==> config.mk <==
export PLATFORM = asap7
export DESIGN_NAME = uart_rx_mmio_flat
export DESIGN_NICKNAME = d
export VERILOG_FILES = /design/src/rtl/uart_rx_mmio_if.sv /design/src/rtl/uart_rx_mmio.sv /design/src/flat_wrapper.sv
export SDC_FILE = /design/constraint.sdc
export NUM_CORES = 1
export LEC_CHECK = 0
export BUFFER_PORTS_ARGS = -buffer_cell BUFx2_ASAP7_75t_R
export CAP_MARGIN = 20
export CORE_MARGIN = 0.5
export CORE_UTILIZATION = 55
export CORNER = BC
export DETAILED_ROUTE_END_ITERATION = 12
export GPL_TIMING_DRIVEN = 0
export PLACE_DENSITY = 0.87
export SLEW_MARGIN = 20
export SYNTH_ARGS = -nofsm -noshare
export SYNTH_HDL_FRONTEND = slang
export SYNTH_SLANG_ARGS = --single-unit
==> constraint.sdc <==
# times in ps, capacitances in fF
create_clock -name clk_in -period 270 [get_ports clk_in]
set_clock_uncertainty 10 [all_clocks]
set_input_delay 81 -clock clk_in [delete_from_list [all_inputs] [get_ports clk_in]]
set_output_delay 81 -clock clk_in [all_outputs]
set_load 5 [all_outputs]
==> src/rtl/uart_rx_mmio_if.sv <==
// CPU-side register bus of the memory-mapped UART receiver: select, strobes, data and interrupt.
interface uart_rx_mmio_if;
  logic        cs;
  logic        re;
  logic        we;
  logic        reg_sel;
  logic [31:0] i_data;
  logic [31:0] o_data;
  logic        intr;

  modport master (
    output cs, re, we, reg_sel, i_data,
    input  o_data, intr
  );

  modport slave (
    input  cs, re, we, reg_sel, i_data,
    output o_data, intr
  );
endinterface

==> src/rtl/uart_rx_mmio.sv <==
// Memory-mapped UART receiver: 8N1 deserialiser feeding a byte FIFO with DATA/STATUS registers.
// Define UART_RX_PARITY_EN to receive 8E1 frames and report parity errors in STATUS[4].
module uart_rx_mmio #(
  parameter int unsigned CLK_HZ     = 50_000_000,
  parameter int unsigned BAUD       = 115200,
  parameter int unsigned FIFO_DEPTH = 16
) (
  input  logic           clk_in,
  input  logic           rst_in,
  input  logic           rx_in,
  uart_rx_mmio_if.slave  bus
);

  localparam int unsigned Div    = CLK_HZ / BAUD;
  localparam int unsigned Half   = Div / 2;
  localparam int unsigned CntW   = (Div > 1) ? $clog2(Div) : 1;
  localparam int unsigned DepthW = $clog2(FIFO_DEPTH);

  localparam logic [CntW-1:0]   DivLast  = CntW'(Div - 1);
  localparam logic [CntW-1:0]   HalfLast = CntW'(Half - 1);
  localparam logic [DepthW:0]   CntFull  = (DepthW + 1)'(FIFO_DEPTH);

  typedef enum logic [2:0] {StIdle, StStart, StData, StParity, StStop} state_e;

  state_e            state_q;
  logic              sync1_q, rx_s_q;
  logic [1:0]        sync_vld_q;
  logic              armed_q;
  logic [CntW-1:0]   clk_cnt_q;
  logic [2:0]        bit_cnt_q;
  logic [7:0]        shreg_q;

  logic [7:0]        mem_q [FIFO_DEPTH];
  logic [DepthW-1:0] rd_ptr_q, wr_ptr_q;
  logic [DepthW:0]   count_q;
  logic              ovr_q, fe_q, ie_q;

  logic empty, full, tick, stop_smp, push_req, push, pop, wr_stat, par_bad;
  logic [31:0] status;
  logic unused_wdata;

`ifdef UART_RX_PARITY_EN
  logic par_bad_q, pe_q;
  assign par_bad = par_bad_q;
`else
  assign par_bad = 1'b0;
`endif

  assign empty    = (count_q == '0);
  assign full     = (count_q == CntFull);
  assign tick     = (state_q == StStart) ? (clk_cnt_q == HalfLast) : (clk_cnt_q == DivLast);
  assign stop_smp = (state_q == StStop) && tick;
  assign push_req = stop_smp && rx_s_q && !par_bad;
  assign pop      = bus.cs && bus.re && !bus.reg_sel && !empty;
  // A pop in the same cycle frees the slot, so a full FIFO still accepts the byte.
  assign push     = push_req && (!full || pop);
  assign wr_stat  = bus.cs && bus.we && bus.reg_sel;

  assign unused_wdata = ^{bus.i_data[30:4], bus.i_data[1:0]};

  // armed_q is the delayed line level, held low until the synchroniser carries real data,
  // so a line already low at reset release needs a high-then-low before a start is taken.
  always_ff @(posedge clk_in) begin
    if (rst_in) begin
      sync1_q    <= 1'b1;
      rx_s_q     <= 1'b1;
      sync_vld_q <= 2'b00;
      armed_q    <= 1'b0;
      state_q    <= StIdle;
      clk_cnt_q  <= '0;
      bit_cnt_q  <= '0;
      shreg_q    <= '0;
`ifdef UART_RX_PARITY_EN
      par_bad_q  <= 1'b0;
`endif
    end else begin
      sync1_q    <= rx_in;
      rx_s_q     <= sync1_q;
      sync_vld_q <= {sync_vld_q[0], 1'b1};
      armed_q    <= rx_s_q && sync_vld_q[1];
      clk_cnt_q  <= (tick || state_q == StIdle) ? '0 : clk_cnt_q + CntW'(1);
      case (state_q)
        StIdle: begin
          if (armed_q && !rx_s_q) begin
            state_q   <= StStart;
            bit_cnt_q <= '0;
`ifdef UART_RX_PARITY_EN
            par_bad_q <= 1'b0;
`endif
          end
        end
        StStart: begin
          if (tick) state_q <= rx_s_q ? StIdle : StData;
        end
        StData: begin
          if (tick) begin
            shreg_q   <= {rx_s_q, shreg_q[7:1]};
            bit_cnt_q <= bit_cnt_q + 3'd1;
`ifdef UART_RX_PARITY_EN
            if (bit_cnt_q == 3'd7) state_q <= StParity;
`else
            if (bit_cnt_q == 3'd7) state_q <= StStop;
`endif
          end
        end
        StParity: begin
`ifdef UART_RX_PARITY_EN
          if (tick) begin
            par_bad_q <= ^{shreg_q, rx_s_q};
            state_q   <= StStop;
          end
`else
          state_q <= StIdle;
`endif
        end
        StStop: begin
          if (tick) state_q <= StIdle;
        end
        default: state_q <= StIdle;
      endcase
    end
  end

  always_ff @(posedge clk_in) begin
    if (push) mem_q[wr_ptr_q] <= shreg_q;
  end

  // Error flags are write-1-to-clear; a new error in the same cycle wins over the clear.
  always_ff @(posedge clk_in) begin
    if (rst_in) begin
      rd_ptr_q <= '0;
      wr_ptr_q <= '0;
      count_q  <= '0;
      ovr_q    <= 1'b0;
      fe_q     <= 1'b0;
      ie_q     <= 1'b0;
`ifdef UART_RX_PARITY_EN
      pe_q     <= 1'b0;
`endif
    end else begin
      if (push) wr_ptr_q <= wr_ptr_q + DepthW'(1);
      if (pop)  rd_ptr_q <= rd_ptr_q + DepthW'(1);
      if (push && !pop)      count_q <= count_q + (DepthW + 1)'(1);
      else if (pop && !push) count_q <= count_q - (DepthW + 1)'(1);
      ovr_q <= (push_req && full && !pop) || (ovr_q && !(wr_stat && bus.i_data[2]));
      fe_q  <= (stop_smp && !rx_s_q) || (fe_q && !(wr_stat && bus.i_data[3]));
`ifdef UART_RX_PARITY_EN
      pe_q  <= (stop_smp && par_bad) || (pe_q && !(wr_stat && bus.i_data[4]));
`endif
      if (wr_stat) ie_q <= bus.i_data[31];
    end
  end

  always_comb begin
    status                 = '0;
    status[0]              = !empty;
    status[1]              = full;
    status[2]              = ovr_q;
    status[3]              = fe_q;
`ifdef UART_RX_PARITY_EN
    status[4]              = pe_q;
`endif
    status[8 +: DepthW+1]  = count_q;
    status[31]             = ie_q;
    if (bus.reg_sel)  bus.o_data = status;
    else if (empty)   bus.o_data = '0;
    else              bus.o_data = {24'b0, mem_q[rd_ptr_q]};
  end

  assign bus.intr = ie_q && !empty;

endmodule

==> src/flat_wrapper.sv <==
// flat-port wrapper written by rule: the top's interface ports become plain ports
module uart_rx_mmio_flat 
#(
  parameter int unsigned CLK_HZ     = 50_000_000,
  parameter int unsigned BAUD       = 115200,
  parameter int unsigned FIFO_DEPTH = 16
)
  (clk_in, rst_in, rx_in, bus_cs, bus_re, bus_we, bus_reg_sel, bus_i_data, bus_o_data, bus_intr);
  uart_rx_mmio_if bus_i ();
  input  logic clk_in;
  input  logic rst_in;
  input  logic rx_in;
  input wire logic [$bits(bus_i.cs)-1:0] bus_cs;
  input wire logic [$bits(bus_i.re)-1:0] bus_re;
  input wire logic [$bits(bus_i.we)-1:0] bus_we;
  input wire logic [$bits(bus_i.reg_sel)-1:0] bus_reg_sel;
  input wire logic [$bits(bus_i.i_data)-1:0] bus_i_data;
  output wire logic [$bits(bus_i.o_data)-1:0] bus_o_data;
  output wire logic [$bits(bus_i.intr)-1:0] bus_intr;
  assign bus_i.cs = bus_cs;
  assign bus_i.re = bus_re;
  assign bus_i.we = bus_we;
  assign bus_i.reg_sel = bus_reg_sel;
  assign bus_i.i_data = bus_i_data;
  assign bus_o_data = bus_i.o_data;
  assign bus_intr = bus_i.intr;
  uart_rx_mmio #(.CLK_HZ(CLK_HZ), .BAUD(BAUD), .FIFO_DEPTH(FIFO_DEPTH)) u_core (.clk_in(clk_in), .rst_in(rst_in), .rx_in(rx_in), .bus(bus_i));
endmodule
==> results of run 1 <==
==> per-layer routing <==
| metal | track usage | share of wire | up-vias |
|---|---|---|---|
| M2 | 0.276 | 0.37 | 4948 |
| M4 | 0.0220 | 0.095 | 84 |
| M1 | - | - | 3578 |
| M5 | 0.0246 | 0.024 | 2 |
| M3 | 0.240 | 0.51 | 503 |
| M7 | 0 | 0 | - |
| M6 | 0 | 0 | 0 |
==> final cells by class <==
type / count / area share
clock inverters: 8 / 0.00739
clock buffers: 24 / 0.0374
tie cells: 18 / 0.00532
plain buffers: 95 / 0.0689
flip-flops and latches: 176 / 0.347
well taps: 112 / 0.0221
inverters: 102 / 0.0302
repair buffers: 59 / 0.0391
multi-input cells: 659 / 0.443
==> report_power, final <==
group          internal [mW]  leakage (nW)  switching (mW)
sequential             0.991          28.4         0.00416
clock                  0.610          6.11           0.415
combinational         0.0908          84.0          0.0983
total                   1.69           119           0.518
==> path summary, 6_finish.rpt <==
path	from	end	slack, ps	cells past startpoint
hold reg to reg	u_core.sync_vld_q[0]$_DFF_P_	u_core.sync_vld_q[1]$_SDFF_PP0_	20	1
setup reg to reg	u_core.count_q[2]$_SDFFE_PP0P_	u_core.mem_q[5][1]$_DFFE_PP_	4	10
hold / removal	rx_in	u_core.sync1_q$_SDFF_PP1_	20	2
setup / recovery	flip-flop	bus_o_data[1]	-87	9
==> repair_timing <==
item                                    in CTS  in global routing
pin swaps                                    3                 13
resized for setup                           45                 28
setup buffers                               12                 19
endpoints found under the setup margin      12                 36
gates cloned                                 2                  4
==> critical path: cells and delay by family (launching register included) <==
kind            cells  cell delay [ps]
compound gates      5               90
buf+inv             4               68
flops               1               38
==> sequential cells by signal, summed over array words and instances, names as in the netlist, named ones only <==
name               flops
u_core.sync_vld_q      2
u_core.mem_q         128
u_core.wr_ptr_q        4
u_core.ovr_q           1
u_core.sync1_q         1
u_core.armed_q         1
u_core.fe_q            1
u_core.rd_ptr_q        4
u_core.state_q         3
u_core.clk_cnt_q       9
u_core.ie_q            1
u_core.shreg_q         8
u_core.rx_s_q          1
u_core.count_q         5
u_core.bit_cnt_q       3
==> placed cells by master (no fill, tap or decap), types with 2 or more instances in the layout <==
master / synthesis / routed
AND4x1: 8 / 8
NOR3x1: 4 / 3
AO21x2: 0 / 3
AND3x1: 34 / 34
XOR2x2: 3 / 3
OA21x2: 130 / 130
NOR2x1: 18 / 15
BUFx3: 11 / 48
AND5x1: 3 / 2
DFFHQNx1: 176 / 173
NAND2x2: 0 / 4
OA211x2: 75 / 75
BUFx4f: 0 / 7
INVx1: 102 / 101
AOI21x1: 19 / 19
NOR2x2: 0 / 3
OR3x1: 59 / 59
OR5x1: 4 / 4
INVx6: 0 / 3
BUFx12f: 6 / 9
BUFx24: 0 / 4
INVx3: 0 / 2
DFFHQNx2: 0 / 3
BUFx4: 0 / 3
BUFx6f: 20 / 28
AND2x2: 32 / 32
OR4x1: 15 / 14
BUFx2: 66 / 62
BUFx10: 0 / 16
NAND2x1: 202 / 198
XNOR2x2: 2 / 2
TIELOx1: 1 / 18
OR2x6: 0 / 6
AO21x1: 15 / 12
OAI21x1: 5 / 5
AO32x1: 2 / 2
OR2x2: 21 / 15
==> through the flow <==
step	setup TNS (ps)	utilization	power [mW]
2_1_floorplan	-6.84	-	1.17
3_3_place_gp	-1050	0.590	1.18
3_5_place_dp	-1108	0.590	1.19
4_1_cts	-691	0.630	2.21
5_1_grt	-769	0.638	2.25
6_report	-688	0.638	2.21
==> cells by family after synthesis <==
family | synth area share
AOI/OAI and AO/OA | 0.206
other | 0.000336
DFF | 0.394
adders and majority gates | 0.00257
and+or+nand+nor | 0.277
xor gates and xnor gates | 0.00750
buffers and inverters | 0.113
==> results by group, run 1 <==
Run status
  – Outcome: complete, but fails checks
  – Failing checks: negative setup slack

Timing
  – RSZ-0062 raised after global routing: yes
  – Final Hold Vio Count: 0
  – Setup violations, final: 9
  – Fmax: about 2800 MHz
  – Slew @ Worst Pin: 52.1 ps
  – Final period util: 1.32
  – Relative slew slack: 0.837
  – Hold WS: about 20 ps
  – Min cycle time layout: 357 ps
  – Fin. max-slew vios: 0
  – Final worst slack: -86.8 ps

Yosys
  – Yosys top cell area share: 0.394
  – Post-synth top cells: NAND2x1, DFFHQNx1, OA21x2
  – Post-synthesis register bit count: 176
  – Synth cell types: 34
  – Syn avg cell area: about 0.13 um^2
  – Gate Count Post-Synth: 1041
  – Top-count cell post-synth: NAND2x1
  – Area of the mapped netlist: between 100 and 150 um^2
  – Prevailing post-synth register cell: DFFHQNx1
  – Synth warnings: 1
  – Cell taking the most area after synthesis: DFFHQNx1
  – Post-synthesis sequential area ratio: 0.394
  – Asr flop ratio synth: 0
  – Synth top area cells: DFFHQNx1, NAND2x1, OA21x2

Global routing
  – Vias in the first global route: approximately 8200
  – Global route overflow: 0
  – First-pass GRT wire length: 3980 um
  – Largest net degree at the start of global routing: 17
  – Gr usage total: 0.116

Critical path
  – Worst-path maximum fanout: 9
  – CP arrival: ~270 ps
  – CP max stage cell: DFFHQNx1
  – Worst Path Required: approximately 180 ps
  – Critical Path, Cell by Cell: BUFx6f, BUFx12f, BUFx12f, OA211x2, OA21x2, AO21x1, AO21x1, AO21x2, BUFx4f
  – CP Launch Type: flip-flop
  – CP Capture Type: output port
  – Slowest stage delay, CP: between 30 and 40 ps
  – Worst Setup Path Type: flip-flop to output port

Cells and area
  – Non-filler instance count after layout: between 1000 and 1500
  – Fillcell total: around 1100
  – Reg area: a little over 50 um^2
  – Share of layout cells above drive strength 1: 0.410
  – Fin area: about 150 um^2
  – Total inserted antenna cells: 0
  – Final nets: ~1200
  – Area of the multi-input gates: ~66 um^2
  – Area grow syn2layout: 13.6%

Die
  – Die Y: 16.4 um
  – Die ar.: 269 um^2
  – Core area: ~230 um^2
  – Starting density of the core: 0.562
  – Die W: between 15 and 20 um
  – Num rows: 56
  – Top Ports: ~70

Clock network
  – Clock transition at path regs: ~15 ps
  – TritonCTS Sinks: between 150 and 200
  – CTS tree: done
  – Hold buffer count at cts: 0
  – CTS Buffer Depth: 2
  – TritonCTS buffer count: 17
  – Root Driver: BUFx4
  – Worst skew pair latency: 64 ps
  – Number of H-tree levels: 4

Detailed routing
  – DR pass1 iterations: 4
  – Wirelength, routed: ~2600 um
  – Routed M3 length: 1300 um
  – Routed Antenna Nets: 0
  – DRC viols: 0
  – DR iter-0 viols: between 200 and 250
  – DR vias: 9115
  – Per-cell routed wire length: roughly 2 um
  – Vias/cell: just over 7
  – M2 WL: between 900 and 1000 um
  – M4 routed WL: ~240 um

Power
  – Leak: between 100 and 150 nW
  – Pwr dens: approximately 15000 nW/um^2
  – Peak supply drop: 6.89 mV

Job
  – Max Cap Viol: 0

Min path
  – HP Class: input port to flip-flop

Place
  – GPL Wtd Cong: 0.598
  – Pre-CTS setup slack: -33.7 ps
  – Post-DP HPWL: around 1800 um
  – IO Port Bufs: 22
  – Placed inst area: around 140 um^2
  – Placed cell count: ~1200
Note: power is estimated with default switching activity, not from simulation.
==> inputs of run 2 (changes only) <==
--- a/config.mk
+++ b/config.mk
@@ -5,14 +5,16 @@
 export SDC_FILE = /design/constraint.sdc
 export NUM_CORES = 1
 export LEC_CHECK = 0
+export ABC_AREA = 1
 export BUFFER_PORTS_ARGS = -buffer_cell BUFx2_ASAP7_75t_R
 export CAP_MARGIN = 20
 export CORE_MARGIN = 0.5
-export CORE_UTILIZATION = 55
+export CORE_UTILIZATION = 45
 export CORNER = BC
 export DETAILED_ROUTE_END_ITERATION = 12
 export GPL_TIMING_DRIVEN = 0
-export PLACE_DENSITY = 0.87
+export MAX_ROUTING_LAYER = M5
+export PLACE_DENSITY = 0.76
 export SLEW_MARGIN = 20
 export SYNTH_ARGS = -nofsm -noshare
 export SYNTH_HDL_FRONTEND = slang
==> results by group, run 2 <==
Cells and area
  – Final Core Density: 0.538
  – Number of flip-flops in the largest register: around 130
  – Fillcell total: ~1300
  – Largest registers: u_core.mem_q x128, u_core.clk_cnt_q x9, u_core.shreg_q x8
  – Commonest cells after routing, fill and taps aside: AO21x1, DFFHQNx1, NOR2x1, NAND2x1, BUFx2
  – Final nets: around 1100
  – Area grow syn2layout: 17.0%
  – Total inserted antenna cells: 0
  – Commonest non-fill, non-tap cell in the layout: AO21x1
  – Share of layout cells above drive strength 1: 0.325
  – Fin area: 143 um^2
  – Largest Register: u_core.mem_q

Timing
  – TNS Setup: -1798 ps
  – Final worst slack: -86.1 ps
  – Fmax: 2810 MHz
  – Min cycle time layout: ~360 ps
  – Fin. max-slew vios: 0
  – Setup violations, final: roughly 130
  – Final period util: 1.32
  – Relative slew slack: 0.759
  – RSZ-0062 raised after global routing: yes
  – Final Hold Vio Count: 0
  – Slew @ Worst Pin: ~77 ps

Place
  – GPL Wtd Cong: between 0.6 and 0.7
  – IO Port Bufs: 23
  – Post-DP HPWL: ~1800 um
  – Placed inst area: about 130 um^2
  – Pre-CTS setup slack: -76.2 ps

Clock network
  – Root Driver: BUFx4
  – Clock transition at path regs: ~14 ps
  – Number of H-tree levels: 4
  – TritonCTS buffer count: 17
  – CTS tree: done
  – Hold buffer count at cts: 0
  – CTS Buffer Depth: 2
  – Worst skew pair latency: ~67 ps
  – TritonCTS Sinks: 176

Critical path
  – CP arrival: 265 ps
  – Most frequent CP cell: AO21x1
  – CP Capture Type: output port
  – Critical path buffers and inverters: 2
  – Slowest stage delay, CP: ~56 ps
  – CP max stage cell: DFFHQNx2
  – Worst Setup Path Type: flip-flop to output port
  – Worst Path Required: around 180 ps
  – Worst-path maximum fanout: 6
  – Critical Path, Cell by Cell: BUFx6f, AO21x1, AO21x1, AND2x2, AO32x1, AO21x1, AOI21x1, BUFx3
  – CP Launch Type: flip-flop
  – Top Family by Delay on Critical Path: compound AO/OA/AOI/OAI gates

Detailed routing
  – Routed Antenna Nets: 0
  – M2 WL: roughly 1100 um
  – DRC viols: 0
  – Routed M3 length: roughly 1400 um
  – DR vias: 8830
  – DR iter-0 viols: roughly 170
  – DR pass1 iterations: 4
  – Wirelength, routed: around 2800 um
  – M4 routed WL: 277 um
  – Vias/cell: 7.36
  – Per-cell routed wire length: approximately 2.3 um

Yosys
  – Top-count cell post-synth: AO21x1
  – Asr flop ratio synth: 0
  – Yosys top cell area share: 0.420
  – Syn avg cell area: around 0.13 um^2
  – Gate Count Post-Synth: about 950
  – Synth cell types: between 40 and 50
  – Cell taking the most area after synthesis: DFFHQNx1
  – Area of the mapped netlist: approximately 120 um^2
  – Synth warnings: 1
  – Post-synth top cells: AO21x1, DFFHQNx1, NOR2x1
  – Synth top area cells: DFFHQNx1, AO21x1, NOR2x1
  – Post-synthesis register bit count: between 150 and 200
  – Prevailing post-synth register cell: DFFHQNx1
  – Post-synthesis sequential area ratio: 0.420

Global routing
  – First-pass GRT wire length: around 4100 um
  – Global route overflow: 0
  – Gr usage total: 0.139
  – Vias in the first global route: roughly 7800
  – Largest net degree at the start of global routing: 17

Power
  – Sw power: roughly 0.7 mW
  – Peak supply drop: 9.29 mV
  – Internal Power: about 1.8 mW
  – Seq pwr share: 0.417
  – Leak: roughly 110 nW
  – Comb pwr share: 0.214
  – Pwr dens: around 18000 nW/um^2
  – Clk pwr share: 0.369
  – Sw Ratio: 0.284

Die
  – Core area: 266 um^2
  – Num rows: 60
  – Top Ports: slightly above 70
  – Die W: between 15 and 20 um
  – Die Y: 17.5 um
  – Starting density of the core: 0.459
  – Die ar.: ~310 um^2

Run status
  – Failing checks: negative setup slack
  – Outcome: complete, but fails checks

Min path
  – HP Class: input port to flip-flop

Job
  – Max Cap Viol: 0
==> run 2: through the flow <==
stage | std cells | total power, mW | hold WS (ps)
after floorplan | 971 | 1.47 | 20.4
after global placement | 1114 | 1.55 | 20.4
after detailed placement | 1114 | 1.55 | 20.9
after CTS | 1176 | 2.48 | 19.5
after global routing | 1200 | 2.55 | 15.4
final | 1200 | 2.50 | 18.3
==> run 2: routing by layer <==
metal | up-vias | global-route usage | share of wire
M1 | 3384 | - | -
M4 | 50 | 0.0217 | 0.10
M5 | 0 | 0.0198 | 0.015
M3 | 587 | 0.217 | 0.50
M6 | 0 | - | 0
M2 | 4809 | 0.261 | 0.39
M7 | - | - | 0
==> run 2: final cells by class <==
class / instances / area (um^2) / share of cell area
clock inverters: 5 / 0.423 / 0.00296
well taps: 120 / 3.50 / 0.0245
multi-input cells: 632 / 62.3 / 0.436
plain buffers: 71 / 7.64 / 0.0534
tie cells: 18 / 0.787 / 0.00551
repair buffers: 76 / 7.74 / 0.0542
inverters: 71 / 3.70 / 0.0259
flip-flops and latches: 176 / 51.5 / 0.360
clock buffers: 27 / 5.19 / 0.0363
repair inverters: 4 / 0.219 / 0.00153
==> run 2: repair_timing <==
item / 4_1_cts / 5_1_grt
endpoints found under the setup margin: 111 / 133
pin swaps: 6 / 21
setup buffers: 31 / 14
gates cloned: 2 / 13
resized for setup: 79 / 54
==> run 2: power by group through the flow <==
stage	logic (mW)	clock network, mW	registers [mW]
after CTS	0.513	0.921	1.04
final	0.535	0.924	1.04
after global placement	0.461	0	1.09
after floorplan	0.388	0	1.08
after detailed placement	0.463	0	1.09
after global routing	0.555	0.950	1.04
==> run 2: final timing paths <==
kind | startpoint | to | slack [ps] | cells after the start
max | flip-flop | bus_o_data[7] | -86 | 8
min | rx_in | u_core.sync1_q$_SDFF_PP1_ | 18 | 2
min reg2reg | u_core.sync1_q$_SDFF_PP1_ | u_core.rx_s_q$_SDFF_PP1_ | 21 | 1
max reg2reg | u_core.count_q[2]$_SDFFE_PP0P_ | u_core.count_q[3]$_SDFFE_PP0P_ | -39 | 15
==> run 2: cells by family after synthesis <==
family          after synthesis  share of synthesized area
flops                       176                      0.420
fa+ha+maj                     1                    0.00167
xor+xnor                      2                    0.00263
simple gates                263                      0.206
buf+inv                     145                     0.0800
other cells                   1                   0.000358
compound gates              366                      0.289
==> inputs of run 3 (changes only) <==
--- a/config.mk
+++ b/config.mk
@@ -14,7 +14,8 @@
 export DETAILED_ROUTE_END_ITERATION = 12
 export GPL_TIMING_DRIVEN = 0
 export MAX_ROUTING_LAYER = M5
-export PLACE_DENSITY = 0.76
+export PLACE_DENSITY = 0.64
+export SKIP_CTS_REPAIR_TIMING = 1
 export SLEW_MARGIN = 20
 export SYNTH_ARGS = -nofsm -noshare
 export SYNTH_HDL_FRONTEND = slang
==> results by group, run 3 (synthesis results as in run 2) <==
Place
  – GPL Wtd Cong: 0.666
  – IO Port Bufs: 23
  – Placed inst area: between 100 and 150 um^2
  – Pre-CTS setup slack: -73.1 ps
  – Post-DP HPWL: roughly 1900 um
  – Placed cell count: approximately 1100

Timing
  – Relative slew slack: 0.737
  – TNS Setup: -4136 ps
  – Min cycle time layout: between 300 and 400 ps
  – Fmax: 2810 MHz
  – RSZ-0062 raised after global routing: yes
  – Final Hold Vio Count: 0
  – Slew @ Worst Pin: ~84 ps
  – Final period util: 1.32
  – Fin. max-slew vios: 0
  – Setup violations, final: around 140
  – Final worst slack: -86.0 ps
  – Hold WS: slightly above 20 ps

Detailed routing
  – Vias/cell: roughly 7
  – DR pass1 iterations: 4
  – DRC viols: 0
  – DR iter-0 viols: around 210
  – DR vias: ~8800
  – Routed Antenna Nets: 0
  – Wirelength, routed: approximately 2800 um
  – Per-cell routed wire length: 2.26 um

Clock network
  – CTS tree: done
  – Clock transition at path regs: 14 ps
  – CTS Buffer Depth: 2
  – Root Driver: BUFx4
  – Number of H-tree levels: 4
  – TritonCTS buffer count: 17
  – Worst skew pair latency: approximately 65 ps
  – TritonCTS Sinks: around 180

Run status
  – Outcome: complete, but fails checks
  – Failing checks: negative setup slack

Critical path
  – CP arrival: 265 ps
  – Worst-path maximum fanout: 10
  – Worst Setup Path Type: flip-flop to output port
  – CP Capture Type: output port
  – Worst Path Required: around 180 ps
  – Worst reg-to-reg setup slack: -45 ps
  – CP Launch Type: flip-flop

Power
  – Peak supply drop: 12.5 mV
  – Leak: 119 nW
  – Pwr dens: 17500 nW/um^2
  – Total power: 2.63 mW

Cells and area
  – Area grow syn2layout: 23.5%
  – Final nets: around 1200
  – Fillcell total: between 1000 and 1500
  – Final Core Density: 0.567
  – Non-filler instance count after layout: roughly 1300
  – Fin area: roughly 150 um^2
  – Share of layout cells above drive strength 1: 0.385
  – Number of flip-flops in the largest register: about 130
  – Commonest cells after routing, fill and taps aside: AO21x1, DFFHQNx1, NOR2x1, BUFx3, BUFx2
  – Largest Register: u_core.mem_q
  – Total inserted antenna cells: 0
  – Largest registers: u_core.mem_q x128, u_core.clk_cnt_q x9, u_core.shreg_q x8
  – Commonest non-fill, non-tap cell in the layout: AO21x1

Job
  – Max Cap Viol: 0

Die
  – Core area: approximately 270 um^2
  – Die W: between 15 and 20 um
  – Num rows: 60
  – Top Ports: a little over 70
  – Die Y: approximately 17 um
  – Starting density of the core: 0.459
  – Die ar.: 305 um^2

Global routing
  – Global route overflow: 0
  – First-pass GRT wire length: around 4000 um
  – Gr usage total: 0.138
  – Vias in the first global route: 7275
  – Largest net degree at the start of global routing: 17

Min path
  – HP Class: input port to flip-flop
## run 3: cell count changes in the layout (fill, tap and decap cells not counted), moves of 3 or more
cell and change:
INVx1 -3, INVx2 -3, INVx3 +3, BUFx3 +46, NOR2x1 -19, BUFx6f +15
NAND2x1 -5, NOR2x2 +19, NAND2x2 +5
## run 3: metal layers
layer / routed length (um) / share of wire / track usage / vias to the layer above
M1: - / - / - / 3503
M2: 1150 / 0.40 / 0.269 / 4860
M3: 1420 / 0.50 / 0.213 / 434
M4: 238 / 0.084 / 0.0247 / 42
M5: 34 / 0.012 / 0.0132 / 0
M6: 0 / 0 / - / 0
M7: 0 / 0 / - / -
## run 3: area by class of cell
class / count / area [um^2] / area share
tie: 18 / 0.787 / 0.00522
clock inverter: 6 / 0.598 / 0.00396
tap: 120 / 3.50 / 0.0232
multi-input combinational: 632 / 63.6 / 0.422
buffer: 74 / 7.74 / 0.0513
timing repair buffer: 137 / 13.7 / 0.0908
sequential: 176 / 51.5 / 0.341
inverter: 71 / 3.69 / 0.0245
clock buffer: 25 / 5.73 / 0.0380
## run 3: worst paths after layout
kind,from,endpoint,cells after the start
worst max-delay path,flip-flop,bus_o_data[7],8
worst min-delay path,rx_in,u_core.sync1_q$_SDFF_PP1_,2
worst max register to register,u_core.count_q[2]$_SDFFE_PP0P_,u_core.count_q[3]$_SDFFE_PP0P_,14
worst min register to register,u_core.sync1_q$_SDFF_PP1_,u_core.rx_s_q$_SDFF_PP1_,1
## run 3: power by group
group	total (mW)	internal, mW	switching, mW
logic	0.558	0.253	0.305
clock network	1.02	0.622	0.403
registers	1.05	1.02	0.0290
## run 3: worst max-delay path, cell delays in order (launching register included)
cell and delay [ps]:
DFFHQNx2 50, INVx3 13, BUFx4f 22, AO21x1 19, AO21x1 16, AO32x1 23
AO21x1 20, AOI21x1 12, BUFx3 19
